## config.mk

```make
export PLATFORM = ihp-sg13g2
export DESIGN_NAME = bios_shadow_loader
export DESIGN_NICKNAME = d
export VERILOG_FILES = /design/src/rtl/bios_shadow_loader.sv
export SDC_FILE = /design/constraint.sdc
export NUM_CORES = 1
export LEC_CHECK = 0
export BUFFER_PORTS_ARGS = -buffer_cell sg13g2_buf_2
export CAP_MARGIN = 20
export CORE_MARGIN = 25
export CORE_UTILIZATION = 35
export DETAILED_ROUTE_END_ITERATION = 6
export GPL_TIMING_DRIVEN = 1
export PLACE_DENSITY = 0.52
export SETUP_SLACK_MARGIN = 0.02
export SKIP_CTS_REPAIR_TIMING = 1
export SLEW_MARGIN = 20
export SYNTH_ARGS = -nofsm -noshare
export SYNTH_HDL_FRONTEND = slang
export SYNTH_SLANG_ARGS = --single-unit
```

## constraint.sdc

```tcl
create_clock -name wb_clk_i -period 5.3 [get_ports wb_clk_i]
set_clock_uncertainty 0.2 [all_clocks]
set_input_delay 0.53 -clock wb_clk_i [delete_from_list [all_inputs] [get_ports wb_clk_i]]
set_output_delay 0.53 -clock wb_clk_i [all_outputs]
set_load 0.03 [all_outputs]
```

## src/rtl/bios_shadow_loader.sv

```systemverilog
`timescale 1ns/1ps
// bios_shadow_loader: boot-time Wishbone master that shadows the BIOS ROM into RAM,
// keeping the CPU in reset until every word has been copied and checksummed.
module bios_shadow_loader #(
    parameter int unsigned WORDS    = 128,
    parameter logic [18:0] SRC_BASE = 19'h7FF80,
    parameter logic [18:0] DST_BASE = 19'h7F800,
    parameter logic [7:0]  TIMEOUT  = 8'd255
) (
    input  logic        wb_clk_i,
    input  logic        wb_rst_i,
    input  logic        restart_i,
    output logic [19:1] m_adr_o,
    output logic [15:0] m_dat_o,
    input  logic [15:0] m_dat_i,
    output logic        m_we_o,
    output logic [1:0]  m_sel_o,
    output logic        m_tga_o,
    output logic        m_cyc_o,
    output logic        m_stb_o,
    input  logic        m_ack_i,
    output logic        busy_o,
    output logic        done_o,
    output logic        err_o,
    output logic        cpu_rst_o,
    output logic [15:0] checksum_o
);

    typedef enum logic [2:0] {
        IDLE, RD, RD_GAP, WR, WR_GAP, DONE, ERROR
    } LoaderState;

    localparam logic [15:0] LAST_IDX = 16'(WORDS - 1);

    LoaderState  r_state;
    LoaderState  w_nextState;
    logic [15:0] r_idx;
    logic [15:0] w_nextIdx;
    logic [7:0]  r_timer;
    logic        w_timedOut;
    logic        w_busCycle;
    logic [18:0] w_srcAdr;
    logic [18:0] w_dstAdr;

    assign w_timedOut = (r_timer == TIMEOUT - 8'd1);
    assign w_busCycle = (w_nextState == RD) || (w_nextState == WR);
    assign w_srcAdr   = SRC_BASE + {3'b000, w_nextIdx};
    assign w_dstAdr   = DST_BASE + {3'b000, w_nextIdx};
    assign m_tga_o    = 1'b0;

    // Acks are only honoured while strobing, so the ROM's trailing ack in RD_GAP is dropped.
    always_comb begin
        w_nextState = r_state;
        w_nextIdx   = r_idx;
        case (r_state)
            IDLE:   w_nextState = RD;
            RD: begin
                if (m_ack_i)         w_nextState = RD_GAP;
                else if (w_timedOut) w_nextState = ERROR;
            end
            RD_GAP: w_nextState = WR;
            WR: begin
                if (m_ack_i)         w_nextState = WR_GAP;
                else if (w_timedOut) w_nextState = ERROR;
            end
            WR_GAP: begin
                if (r_idx == LAST_IDX) begin
                    w_nextState = DONE;
                end else begin
                    w_nextIdx   = r_idx + 16'd1;
                    w_nextState = RD;
                end
            end
            DONE, ERROR: begin
                if (restart_i) w_nextState = IDLE;
            end
            default: w_nextState = IDLE;
        endcase
        if (w_nextState == IDLE) w_nextIdx = '0;
    end

    // Every output is registered from the next-state decode so it lines up with the state.
    always_ff @(posedge wb_clk_i or negedge wb_rst_i) begin
        if (!wb_rst_i) begin
            r_state    <= IDLE;
            r_idx      <= '0;
            r_timer    <= '0;
            m_adr_o    <= '0;
            m_dat_o    <= '0;
            m_we_o     <= 1'b0;
            m_sel_o    <= 2'b00;
            m_cyc_o    <= 1'b0;
            m_stb_o    <= 1'b0;
            busy_o     <= 1'b0;
            done_o     <= 1'b0;
            err_o      <= 1'b0;
            cpu_rst_o  <= 1'b1;
            checksum_o <= '0;
        end else begin
            r_state   <= w_nextState;
            r_idx     <= w_nextIdx;
            m_cyc_o   <= w_busCycle;
            m_stb_o   <= w_busCycle;
            m_we_o    <= (w_nextState == WR);
            m_sel_o   <= w_busCycle ? 2'b11 : 2'b00;
            busy_o    <= (w_nextState != DONE) && (w_nextState != ERROR);
            done_o    <= (w_nextState == DONE);
            err_o     <= (w_nextState == ERROR);
            cpu_rst_o <= (w_nextState != DONE);

            if (w_nextState == RD)      m_adr_o <= w_srcAdr;
            else if (w_nextState == WR) m_adr_o <= w_dstAdr;

            if (w_nextState != r_state)                r_timer <= '0;
            else if ((r_state == RD) || (r_state == WR)) r_timer <= r_timer + 8'd1;

            if ((r_state == RD) && m_ack_i) m_dat_o <= m_dat_i;

            if (w_nextState == IDLE)             checksum_o <= '0;
            else if ((r_state == RD) && m_ack_i) checksum_o <= checksum_o + m_dat_i;
        end
    end

endmodule

```

# After elaboration in Yosys (flattened, before gate mapping)

Index checks and enable logic that the tools add are counted.

$mul: 0
$add $sub $neg: 5
Reductions and logical operators: 10
Mux-type cells: 16
Shift operators: 0
Bitwise gates (word level): 0
$lt $le $gt $ge: 0
Equal/unequal tests: 15
Div/mod/pow operators: 0

Operators by type and width:

| kind                                           | count |
|---|---|
| 2-to-1 mux 16 bit                              | 5 |
| 2-to-1 mux 19 bit                              | 2 |
| adder 12 x 17 -> 18 bit, first input constant  | 1 |
| adder 8 x 17 -> 18 bit, first input constant   | 1 |
| case mux 3 bit (6 select lines)                | 1 |
| adder 16 x 1 -> 16 bit, second input constant  | 1 |
| adder 16 bit                                   | 1 |
| == test 16 x 7 -> 1 bit, second input constant | 1 |
| 2-to-1 mux 8 bit                               | 2 |
| == test 3 bit, second input constant           | 5 |
| 2-to-1 mux 3 bit                               | 5 |
| == test 3 x 2 -> 1 bit, second input constant  | 3 |
| adder 8 x 1 -> 8 bit, second input constant    | 1 |
| == test 8 bit, second input constant           | 1 |
| == test 3 x 1 -> 1 bit, second input constant  | 2 |
| logical NOT 3 bit                              | 2 |
| != test 3 bit, second input constant           | 2 |
| nonzero test 2 bit                             | 3 |
| != test 3 bit                                  | 1 |
| logical AND 1 bit                              | 2 |
| logical OR 1 bit                               | 2 |
| 2-to-1 mux 2 bit                               | 1 |
| OR reduction 2 bit                             | 1 |

Bits in read-only memories: 0
Register bits after elaboration: 86
Memory bits (writable): 0
Output and inout bits: 61
Memories: 0
Bits of input ports: 20
Latch bits: 0

# Depth between registers and ports, before layout

Gate-level depths: netlist of the first run.

Depth after elaboration: 9
Mapped depth: 12

# Worst setup path before layout of the first run

OpenSTA, ideal clock, no wires.

Path kind: input to register
Start point: input port m_dat_i[3]
End point: register checksum_o[15]
Path buffers: 2
Path slack: 2950 ps
Library setup time: 122 ps
Stages: 11
Arrival time: 2028 ps
Cell sequence: buf_1 > a21o_1 > a221oi_1 > nor2_1 > a221oi_1 > nand4_1 > nand3_1 > buf_1 > a221oi_1 > mux2_1 > mux2_1

Cells in the longest elaborated chain, start to end: 3

RTL lines:

| item                   | RTL line | RTL |
|---|---|---|
| start: declaration     | 15       | `input logic [15:0] m_dat_i,` |
| adder 16 bit           | 120      | `else if ((r_state == RD) && m_ack_i) checksum_o <= checksum_o + m_dat_i;` |
| 2-to-1 mux 16 bit      | 120      |  |
| 2-to-1 mux 16 bit      | 119      | `if (w_nextState == IDLE) checksum_o <= '0;` |
| end signal: assignment | 120      |  |
| end: declaration       | 26       | `output logic [15:0] checksum_o` |

Every way passes these cells. The select of a mux whose other input is x is not followed.
A chain may end at the register's enable or synchronous reset.

# Worst setup path after layout of the first run

Start point: register r_idx[2]
End point: register m_adr_o[16] (netlist bit)

Cells in the longest elaborated chain, start to end: 8
Elaborated cells between the ends (all ways): 15
Classes of those cells: 3 x add/sub; 3 x eq/ne; 7 x mux; 2 x reduce/logical

RTL lines:

| item                                                            | RTL line | RTL |
|---|---|---|
| start: declaration                                              | 37       | `logic [15:0] r_idx;` |
| start signal: assignment                                        | 101      | `r_idx <= w_nextIdx;` |
| branches (longest 8 deep; another with adder 12 x 17 -> 18 bit) | n/a      |  |
| end signal: assignment                                          | 111      | `if (w_nextState == RD) m_adr_o <= w_srcAdr;` |
| end signal: assignment                                          | 112      | `else if (w_nextState == WR) m_adr_o <= w_dstAdr;` |
| end: declaration                                                | 13       | `output logic [19:1] m_adr_o,` |

Several ways; the timed one is not identified. The select of a mux whose other input is x is not followed.

==> results.md, run 1 <==
- DRT iter0 DRCs: 175
- Syn_area_per_cell: roughly 16 um2
- Worst Hold Path Cells: 2
- Synth area leader: dfrbpq_1
- Vias: 3,805
- Worst-case clock buffer depth: 2
- CP top delay family: simple AND/OR/NAND/NOR gates
- Core area: about 23,000 um2
- Synth Register Bits: between 80 and 90
- Sequential cell area fraction in the yosys report: 48.5%
- CTS root buf: buf_8
- Setup Viol. Count Final: 0
- Yosys cell types: 29
- LEAKAGE: just under 0.9 uW
- Outcome: finished, violations left
- DRT Wirelength: ~17 mm
- Dpl hpwl: around 13 mm
- Max-fanout violation count: 1
- GP Congestion: approximately 0.54
- Number of I/O port buffers: 79
- Die area: 41,500 um2
- RSZ-0062 raised after global routing: false
- Largest net degree at the start of global routing: 17
- Post-layout net count: 634
- Reg-to-Reg Start: r_idx[2]
- 1st-pass router iterations: 4
- Setup Slack @ Placement: about 2700 ps
- Hold EP: m_adr_o[15]
- Fin worst setup slack: 2870 ps
- Mapped Nets: 546
- Most area-consuming cells after synthesis: dfrbpq_1 (49%), mux2_1 (5.0%), o21ai_1 (5.0%)
- Tapcell count: 0
- Peak Freq: between 0.4 and 0.5 GHz
- Final std cells w/o fill: 626
- Ports: 81
- CP startpoint kind: register
- Area post-placement: 8910 um2
- Die height: between 200 and 250 um
- Reg-to-reg slack, setup: about 2900 ps
- Max IR drop VDD: ~2.6 mV
- Failing checks: fanout limit
- Arr. time, crit path: 2400 ps
- Synth top area share: roughly half
- Starting density of the core: a little over a third
- Std-Cell Rows: 40
- Critical Path RT: about 5300 ps
- Share of cells above drive strength 1: ~16%
- Clock Latency Late Sink: 300 ps
- Yosys warns: 1
- Tightest Hold Check Type: reg2reg
- Final hold violations: 0
- Dpl cells: approximately 600
- Fin. max-slew vios: 0
- GRT Util Overall: 5.51%
- Worst-path clk slew: ~30 ps
- Setup tns final: 0 ps
- Via/cell ratio: between 6 and 7
- Critical path type: reg2reg
- Final min period: 2430 ps
- Highest net fanout along the worst path: 8
- Kind of end point of the critical path: register
- Die W: 204 um
- Clk sink count: between 80 and 90
- Slowest cell on the critical path: nand4_1
- Drt wl/cell: about 27 um
- H-tree Lvls: 4
- Global-route wire length before repair: between 20 and 30 mm
- Buffers & Inverters on Critical Path: 1
- Gr ovfl total: 0
- Vias in the first global route: approximately 4,000
- ANT nets after route: 0
- Relative slew slack: between 70% and 80%
- Worst slew pin tran: between 600 and 700 ps
- Diodes inserted: 0
- R2r worst-path depth: 10
- Syn Std Cell Area: a little over 8000 um2
- Initial antenna violation count: 0
- Design Power: around 2800 uW
- Critical Path Max Stage Delay: ~300 ps
- Reg2reg end: m_adr_o[16]
- Synthesis-to-finish area growth: 17.6%
- Most frequent CP cell: nand4_1
- Design area: ~10000 um2
- # DRC: 0
- Power Dens Cells: ~290 nW/um2
- TritonCTS clock tree: built
- Worst hold start: m_adr_o[15]
- Synth Instances: between 500 and 600
- TritonCTS buffer count: 17
- Crit path from: r_idx[2]
- Worst-path cell chain: nand4_1, nor4_2, buf_1, nand4_1, nor2_2, nand4_1, xnor2_1, a221oi_1, xnor2_1, o21ai_1
- Tcrit/Tclk final: a little under half
- MaxCap Viol Count: 0
[worst min-delay path, stage by stage, from the launching register on]
cell and delay [ps]:
dfrbpq_1 170, nand2_1 40, o21ai_1 40
[layer usage]
| layer | routed length (um) | part of all wire [%] | up-vias | track usage [%] |
|---|---|---|---|---|
| Metal1 | - | - | 2034 | - |
| Metal2 | 9120 | 55 | 1722 | 13.7 |
| Metal3 | 7380 | 44 | 49 | 8.82 |
| Metal4 | 141 | 0.85 | 0 | 0.0316 |
| Metal5 | 0 | 0 | - | 0 |
[registers in the layout (all words and copies together) (netlist names)]
name,count
busy_o,1
checksum_o,16
cpu_rst_o,1
done_o,1
err_o,1
m_adr_o,17
m_dat_o,16
m_sel_o,1
m_we_o,1
r_idx,16
r_state,3
r_timer,8
[cells in the final DEF (no fill, tap or decap), types with 9 or more instances in the layout]
master	count
nand2_1	53
a21oi_1	36
dfrbpq_1	82
inv_1	42
mux2_1	23
o21ai_1	46
nor3_1	17
buf_1	29
a21o_1	14
buf_16	16
nor2_1	51
nand2b_1	9
nand4_1	9
buf_2	79
xor2_1	13
nand3_1	19
and2_1	14
a221oi_1	9
nor2b_1	11
xnor2_1	20
[power by group]
| group | total, uW | internal, uW | switching (uW) |
|---|---|---|---|
| clock network | 670 | 459 | 210 |
| registers | 1240 | 1130 | 107 |
| logic | 900 | 348 | 551 |
| total | 2810 | 1940 | 869 |
[layout make-up]
class                      instances  area [um2]
fill                            1440       13400
sequential                        82        4020
multi-input combinational        376        3800
timing repair buffer             108         927
clock buffer                      17         749
inverter                          28         152
clock inverter                    14        76.2
tie                                1        7.26
[worst max path at each step]
stage,end,slack (ps),depth (start not counted)
3_3_place_gp,checksum_o[15],2740,10
6_report,m_adr_o[16],2870,10
5_1_grt,m_adr_o[16],2660,10
2_1_floorplan,checksum_o[15],2950,11
4_1_cts,m_adr_o[16],2860,10
3_5_place_dp,checksum_o[15],2690,10
[kinds of logic after synthesis]
group,share of synthesized area (%)
mux,5.04
other cells,0.0877
xor+xnor,5.79
compound gates,13.8
flops,48.5
simple gates,21.4
buf+inv,5.44
[cell usage after synthesis, drive strengths merged]
cell	count
nor2	52
or3	5
mux2	23
xnor2	20
and3	3
inv	28
a21oi	36
or2	7
a21o	14
nand2	53
nor3	17
and2	14
buf	39
a221oi	9
xor2	13
o21ai	46
nor2b	11
nand3b	2
nand2b	9
nand4	9
a22oi	8
nor4	5
and4	1
nand3	19
dfrbpq	82
tielo	1
[through the flow]
| stage | utilization (%) | hold slack [ps] |
|---|---|---|
| floorplan | - | 91.6 |
| global placement | 38.5 | 75.2 |
| detailed placement | 38.5 | 75.9 |
| CTS | 42.0 | 85.1 |
| global route | 42.0 | 97.9 |
| finish | 42.0 | 81.2 |
No activity file was read; power rests on OpenSTA's default activity.
==> inputs of run 2 (changes only) <==
PLACE_DENSITY = 0.54   (was 0.52)
clock period = 2.18 ns   (was 5.3 ns; I/O delays follow)
==> run 2 against run 1 <==
The flow still finishes with violations (fanout limit). Register-to-register slack got worse by 2700 ps. Non-clock buffer count increased by 38. Flip-flop and latch count unchanged. Largest cell class unchanged. Largest power group unchanged. Highest routed layer unchanged.
==> results.md, run 2 (synthesis gave the netlist of run 1 again) <==
- Peak Freq: approximately 0.5 GHz
- Worst-path clk slew: about 30 ps
- Highest net fanout along the worst path: 4
- Filler cells: roughly 1,400
- # DRC: 0
- Fin. max-slew vios: 0
- Gr ovfl total: 0
- Initial antenna violation count: 0
- Clk sink count: between 80 and 90
- Arr. time, crit path: roughly 2000 ps
- MaxCap Viol Count: 0
- Number of I/O port buffers: ~80
- Critical path type: in2reg
- Clock Power Share: between 20% and 30%
- CP startpoint kind: input pin
- Failing checks: fanout limit
- RSZ-0062 raised after global routing: false
- Net Switching: 2160 uW
- Reg-to-Reg Start: checksum_o[0]
- R2r worst-path depth: 10
- Tapcell count: 0
- Share of cells above drive strength 1: 17.0%
- Reg power frac: ~43%
- TritonCTS buffer count: 17
- Die height: approximately 200 um
- Post-layout net count: around 670
- Die area: between 40,000 and 50,000 um2
- Reg-to-reg slack, setup: ~160 ps
- Tightest Hold Check Type: in2reg
- Vias: 3,976
- Net Sw Frac: a little under a third
- Worst Hold Path Cells: 4
- Power Dens Cells: a little under 700 nW/um2
- Combinational power share: about a third
- Largest net degree at the start of global routing: 17
- Fin worst setup slack: 155 ps
- TritonCTS clock tree: built
- Setup tns final: 0 ps
- Dpl hpwl: between 10 and 15 mm
- Worst hold start: m_dat_i[2]
- Outcome: finished, violations left
- DRT Wirelength: around 18 mm
- Leading cell type in the layout, fill and taps excluded: buf_2
- Setup Viol. Count Final: 0
- Via/cell ratio: roughly 6
- Drt wl/cell: between 20 and 30 um
- Max reg flops: 17
- 1st-pass router iterations: 4
- Critical Path RT: 2150 ps
- Most frequent cells in the layout: buf_2 (87), dfrbpq_1 (78), nand2_1 (53), nor2_1 (50), o21ai_1 (46)
- Max IR drop VDD: around 13 mV
- CTS root buf: buf_8
- Worst-case clock buffer depth: 2
- Final Core Density: between 40% and 50%
- Die W: 204 um
- Reg2reg end: checksum_o[11]
- ANT nets after route: 0
- Diodes inserted: 0
- Core area: between 20,000 and 25,000 um2
- Kind of end point of the critical path: register
- Final hold violations: 0
- Int Pwr: between 4000 and 5000 uW
- Ports: 81
- Starting density of the core: around 36%
- DRT iter0 DRCs: roughly 250
- Synthesis-to-finish area growth: 23.3%
- Relative slew slack: 85.4%
- Final min period: 2020 ps
- Hold EP: checksum_o[2]
- H-tree Lvls: 4
- Global-route wire length before repair: roughly 27 mm
- Std-Cell Rows: 40
- Setup Slack @ Placement: about 34 ps
- Hold WS: 16.5 ps
- Vias in the first global route: roughly 4,100
- Max-fanout violation count: 1
- Worst slew pin tran: approximately 370 ps
- GRT Util Overall: approximately 5.7%
- Tcrit/Tclk final: 92.9%
- GP Congestion: 0.528
- LEAKAGE: about 0.87 uW
- Largest Register: m_adr_o
- Clock Latency Late Sink: just over 300 ps
[run 2: critical path, stage by stage]
cell	delay [ps]
dlygate4sd3_1	360
buf_2	100
a221oi_1	210
nor2_2	110
a221oi_1	140
buf_2	120
nand3_1	150
o21ai_1	220
a21o_1	190
xnor2_1	100
o21ai_1	70
[run 2: area by class of cell]
cell class,instances,area [um2],area share (%)
Multi-Input combinational cell,376,3820,37.5
Tie cell,1,7.26,0.0711
Clock buffer,17,749,7.34
Inverter,28,152,1.49
Timing Repair Buffer,146,1370,13.4
Clock inverter,14,76.2,0.747
Sequential cell,82,4020,39.4
[run 2: worst max path at each step]
stage,from,end,slack [ps],depth (start not counted)
finish,m_dat_i[1],checksum_o[11],160,11
global route,checksum_o[0],checksum_o[15],6,11
CTS,r_idx[1],m_adr_o[16],20,9
detailed placement,m_dat_i[0],checksum_o[11],30,10
global placement,m_dat_i[0],checksum_o[15],80,10
floorplan,r_idx[1],m_adr_o[16],60,9
[run 2: power groups by stage]
| stage | Clock (uW) | Combinational [uW] | Sequential [uW] |
|---|---|---|---|
| after global routing | 1730 | 2530 | 3070 |
| after detailed placement | 0 | 2290 | 3030 |
| after CTS | 1670 | 2290 | 3020 |
| after floorplan | 0 | 1250 | 3300 |
| after global placement | 0 | 2260 | 3020 |
| final | 1630 | 2290 | 3010 |
[run 2: stage by stage]
step | instance area, um2 | cells | power [uW]
4_1_cts | 9850 | 640 | 6980
6_report | 10200 | 664 | 6940
2_1_floorplan | 8280 | 526 | 4550
3_5_place_dp | 9020 | 609 | 5320
5_1_grt | 10200 | 664 | 7340
3_3_place_gp | 9020 | 609 | 5280
[run 2: metal layers]
layer   wire length, um  vias up  global-route usage (%)
Metal3             7680       46                    9.14
Metal1                -     2115                       -
Metal4              223        0                       0
Metal2             9690     1815                    14.3
Metal5                0        -                       0
==> inputs of run 3 (changes only) <==
PLACE_DENSITY = default   (was 0.54)
PLACE_DENSITY_LB_ADDON = 0.12   (was default)
==> run 3 against run 2 <==
The run still ends with fanout limit unresolved. Total power is 0.20% lower. Sequential share of layout area down 0.060 points. Cell count is 0.30% higher. Flip-flop and latch count is the same. Hold slack lost 0.64 ps. Critical endpoint unchanged. Largest cell class unchanged. Largest power group unchanged. Highest routed layer unchanged.
==> results.md, run 3 (synthesis gave the netlist of run 1 again) <==
- Outcome: finished, violations left
- Failing checks: fanout limit
- Global-route wire length before repair: 26.4 mm
- Filler cells: 1,413
- Arr. time, crit path: 2030 ps
- Tightest Hold Check Type: in2reg
- Tapcell count: 0
- Setup Viol. Count Final: 0
- Power Dens Cells: about 680 nW/um2
- Gr ovfl total: 0
- RSZ-0062 raised after global routing: false
- Vias in the first global route: about 4,100
- Initial antenna violation count: 0
- Dpl cells: roughly 610
- Drt wl/cell: 25.7 um
- H-tree Lvls: 4
- Relative slew slack: 84.2%
- TritonCTS buffer count: 17
- Kind of end point of the critical path: register
- Worst-path cell chain: dlygate4sd3_1, buf_2, a221oi_1, nor2_1, a221oi_1, buf_2, nand3_1, o21ai_1, buf_2, a21o_1, xnor2_1, o21ai_1
- Die height: approximately 200 um
- Most frequent cells in the layout: buf_2 (85), dfrbpq_1 (79), nand2_1 (53), nor2_1 (51), o21ai_1 (46)
- DRT Wirelength: around 17 mm
- Std-Cell Rows: 40
- Share of cells above drive strength 1: around 17%
- Tcrit/Tclk final: about 94%
- Final std cells w/o fill: ~670
- Final hold violations: 0
- CTS root buf: buf_8
- MaxCap Viol Count: 0
- Synthesis-to-finish area growth: 23.4%
- Worst slew pin tran: a little under 400 ps
- Via/cell ratio: approximately 6.0
- Highest net fanout along the worst path: 4
- Leading cell type in the layout, fill and taps excluded: buf_2
- Die W: 204 um
- Die area: just over 40,000 um2
- GRT Util Overall: roughly 5.6%
- 1st-pass router iterations: 4
- Buffers & Inverters on Critical Path: 4
- LEAKAGE: about 0.87 uW
- Number of I/O port buffers: 79
- Core area: approximately 23,000 um2
- DRT iter0 DRCs: between 150 and 200
- Critical Path Max Stage Delay: approximately 360 ps
- CP startpoint kind: input pin
- Final min period: about 2100 ps
- Slowest cell on the critical path: dlygate4sd3_1
- Diodes inserted: 0
- TritonCTS clock tree: built
- Clk sink count: a little over 80
- Post-layout net count: between 600 and 700
- Most frequent CP cell: buf_2
- Starting density of the core: 35.8%
- CP top delay family: compound AO/OA/AOI/OAI gates
- GP Congestion: between 0.5 and 0.6
- # DRC: 0
- Max reg flops: 17
- Max IR drop VDD: 10.5 mV
- Worst-path clk slew: ~30 ps
- Largest net degree at the start of global routing: 17
- Worst-case clock buffer depth: 2
- Vias: about 4,000
- Critical Path RT: ~2200 ps
- Critical path type: in2reg
- Clock Latency Late Sink: about 300 ps
- Dpl hpwl: approximately 13 mm
- Ports: about 80
- Setup tns final: 0 ps
- Fin. max-slew vios: 0
- Peak Freq: around 0.5 GHz
- Largest Register: m_adr_o
- ANT nets after route: 0
- Max-fanout violation count: 1
## run 3: report_power, final
part	internal (uW)	total, uW	switching, uW
combinational	915	2300	1380
sequential	2760	3000	246
clock	1120	1630	510
total	4790	6930	2140
## run 3: cell type report
| type | instances | area, um2 | area share [%] |
|---|---|---|---|
| multi-input combinational | 376 | 3820 | 37.4 |
| clock buffer | 17 | 749 | 7.33 |
| inverter | 28 | 152 | 1.49 |
| sequential | 82 | 4020 | 39.4 |
| timing repair buffer | 148 | 1390 | 13.6 |
| clock inverter | 14 | 76.2 | 0.746 |
| tie | 1 | 7.26 | 0.0710 |
## run 3: final timing paths
kind,startpoint,to,slack [ps],depth (start not counted)
worst max-delay path,m_dat_i[1],checksum_o[11],130,12
worst min-delay path,m_dat_i[14],m_dat_o[14],20,3
worst max register to register,checksum_o[5],checksum_o[15],140,11
worst min register to register,m_adr_o[15],m_adr_o[15],80,2
max in group asynchronous,wb_rst_i,busy_o,820,5
min in group asynchronous,wb_rst_i,m_dat_o[10],340,2
## run 3: tightest hold or removal path, delay by kind of cell
family                 cells  cell delay, ps
buffers and inverters      2             170
AO/OA/AOI/OAI              1              80
## run 3: per-stage QoR
stage | setup slack (ps) | utilization [%] | hold WS (ps) | total power [uW] | area, um2
floorplan | 62.3 | - | 91.6 | 4550 | 8280
global placement | 82.7 | 39.1 | 74.1 | 5300 | 9050
detailed placement | 41.2 | 39.1 | 77.2 | 5320 | 9050
CTS | 78.6 | 42.7 | -96.4 | 6970 | 9880
global route | 9.59 | 44.1 | 11.0 | 7330 | 10200
finish | 129 | 44.1 | 15.8 | 6930 | 10200
## run 3: metal layers
layer	GRT usage [%]	vias up	wire, um
Metal1	-	2109	-
Metal3	9.25	69	7670
Metal5	0	-	0
Metal2	13.4	1808	9160
Metal4	0	0	295
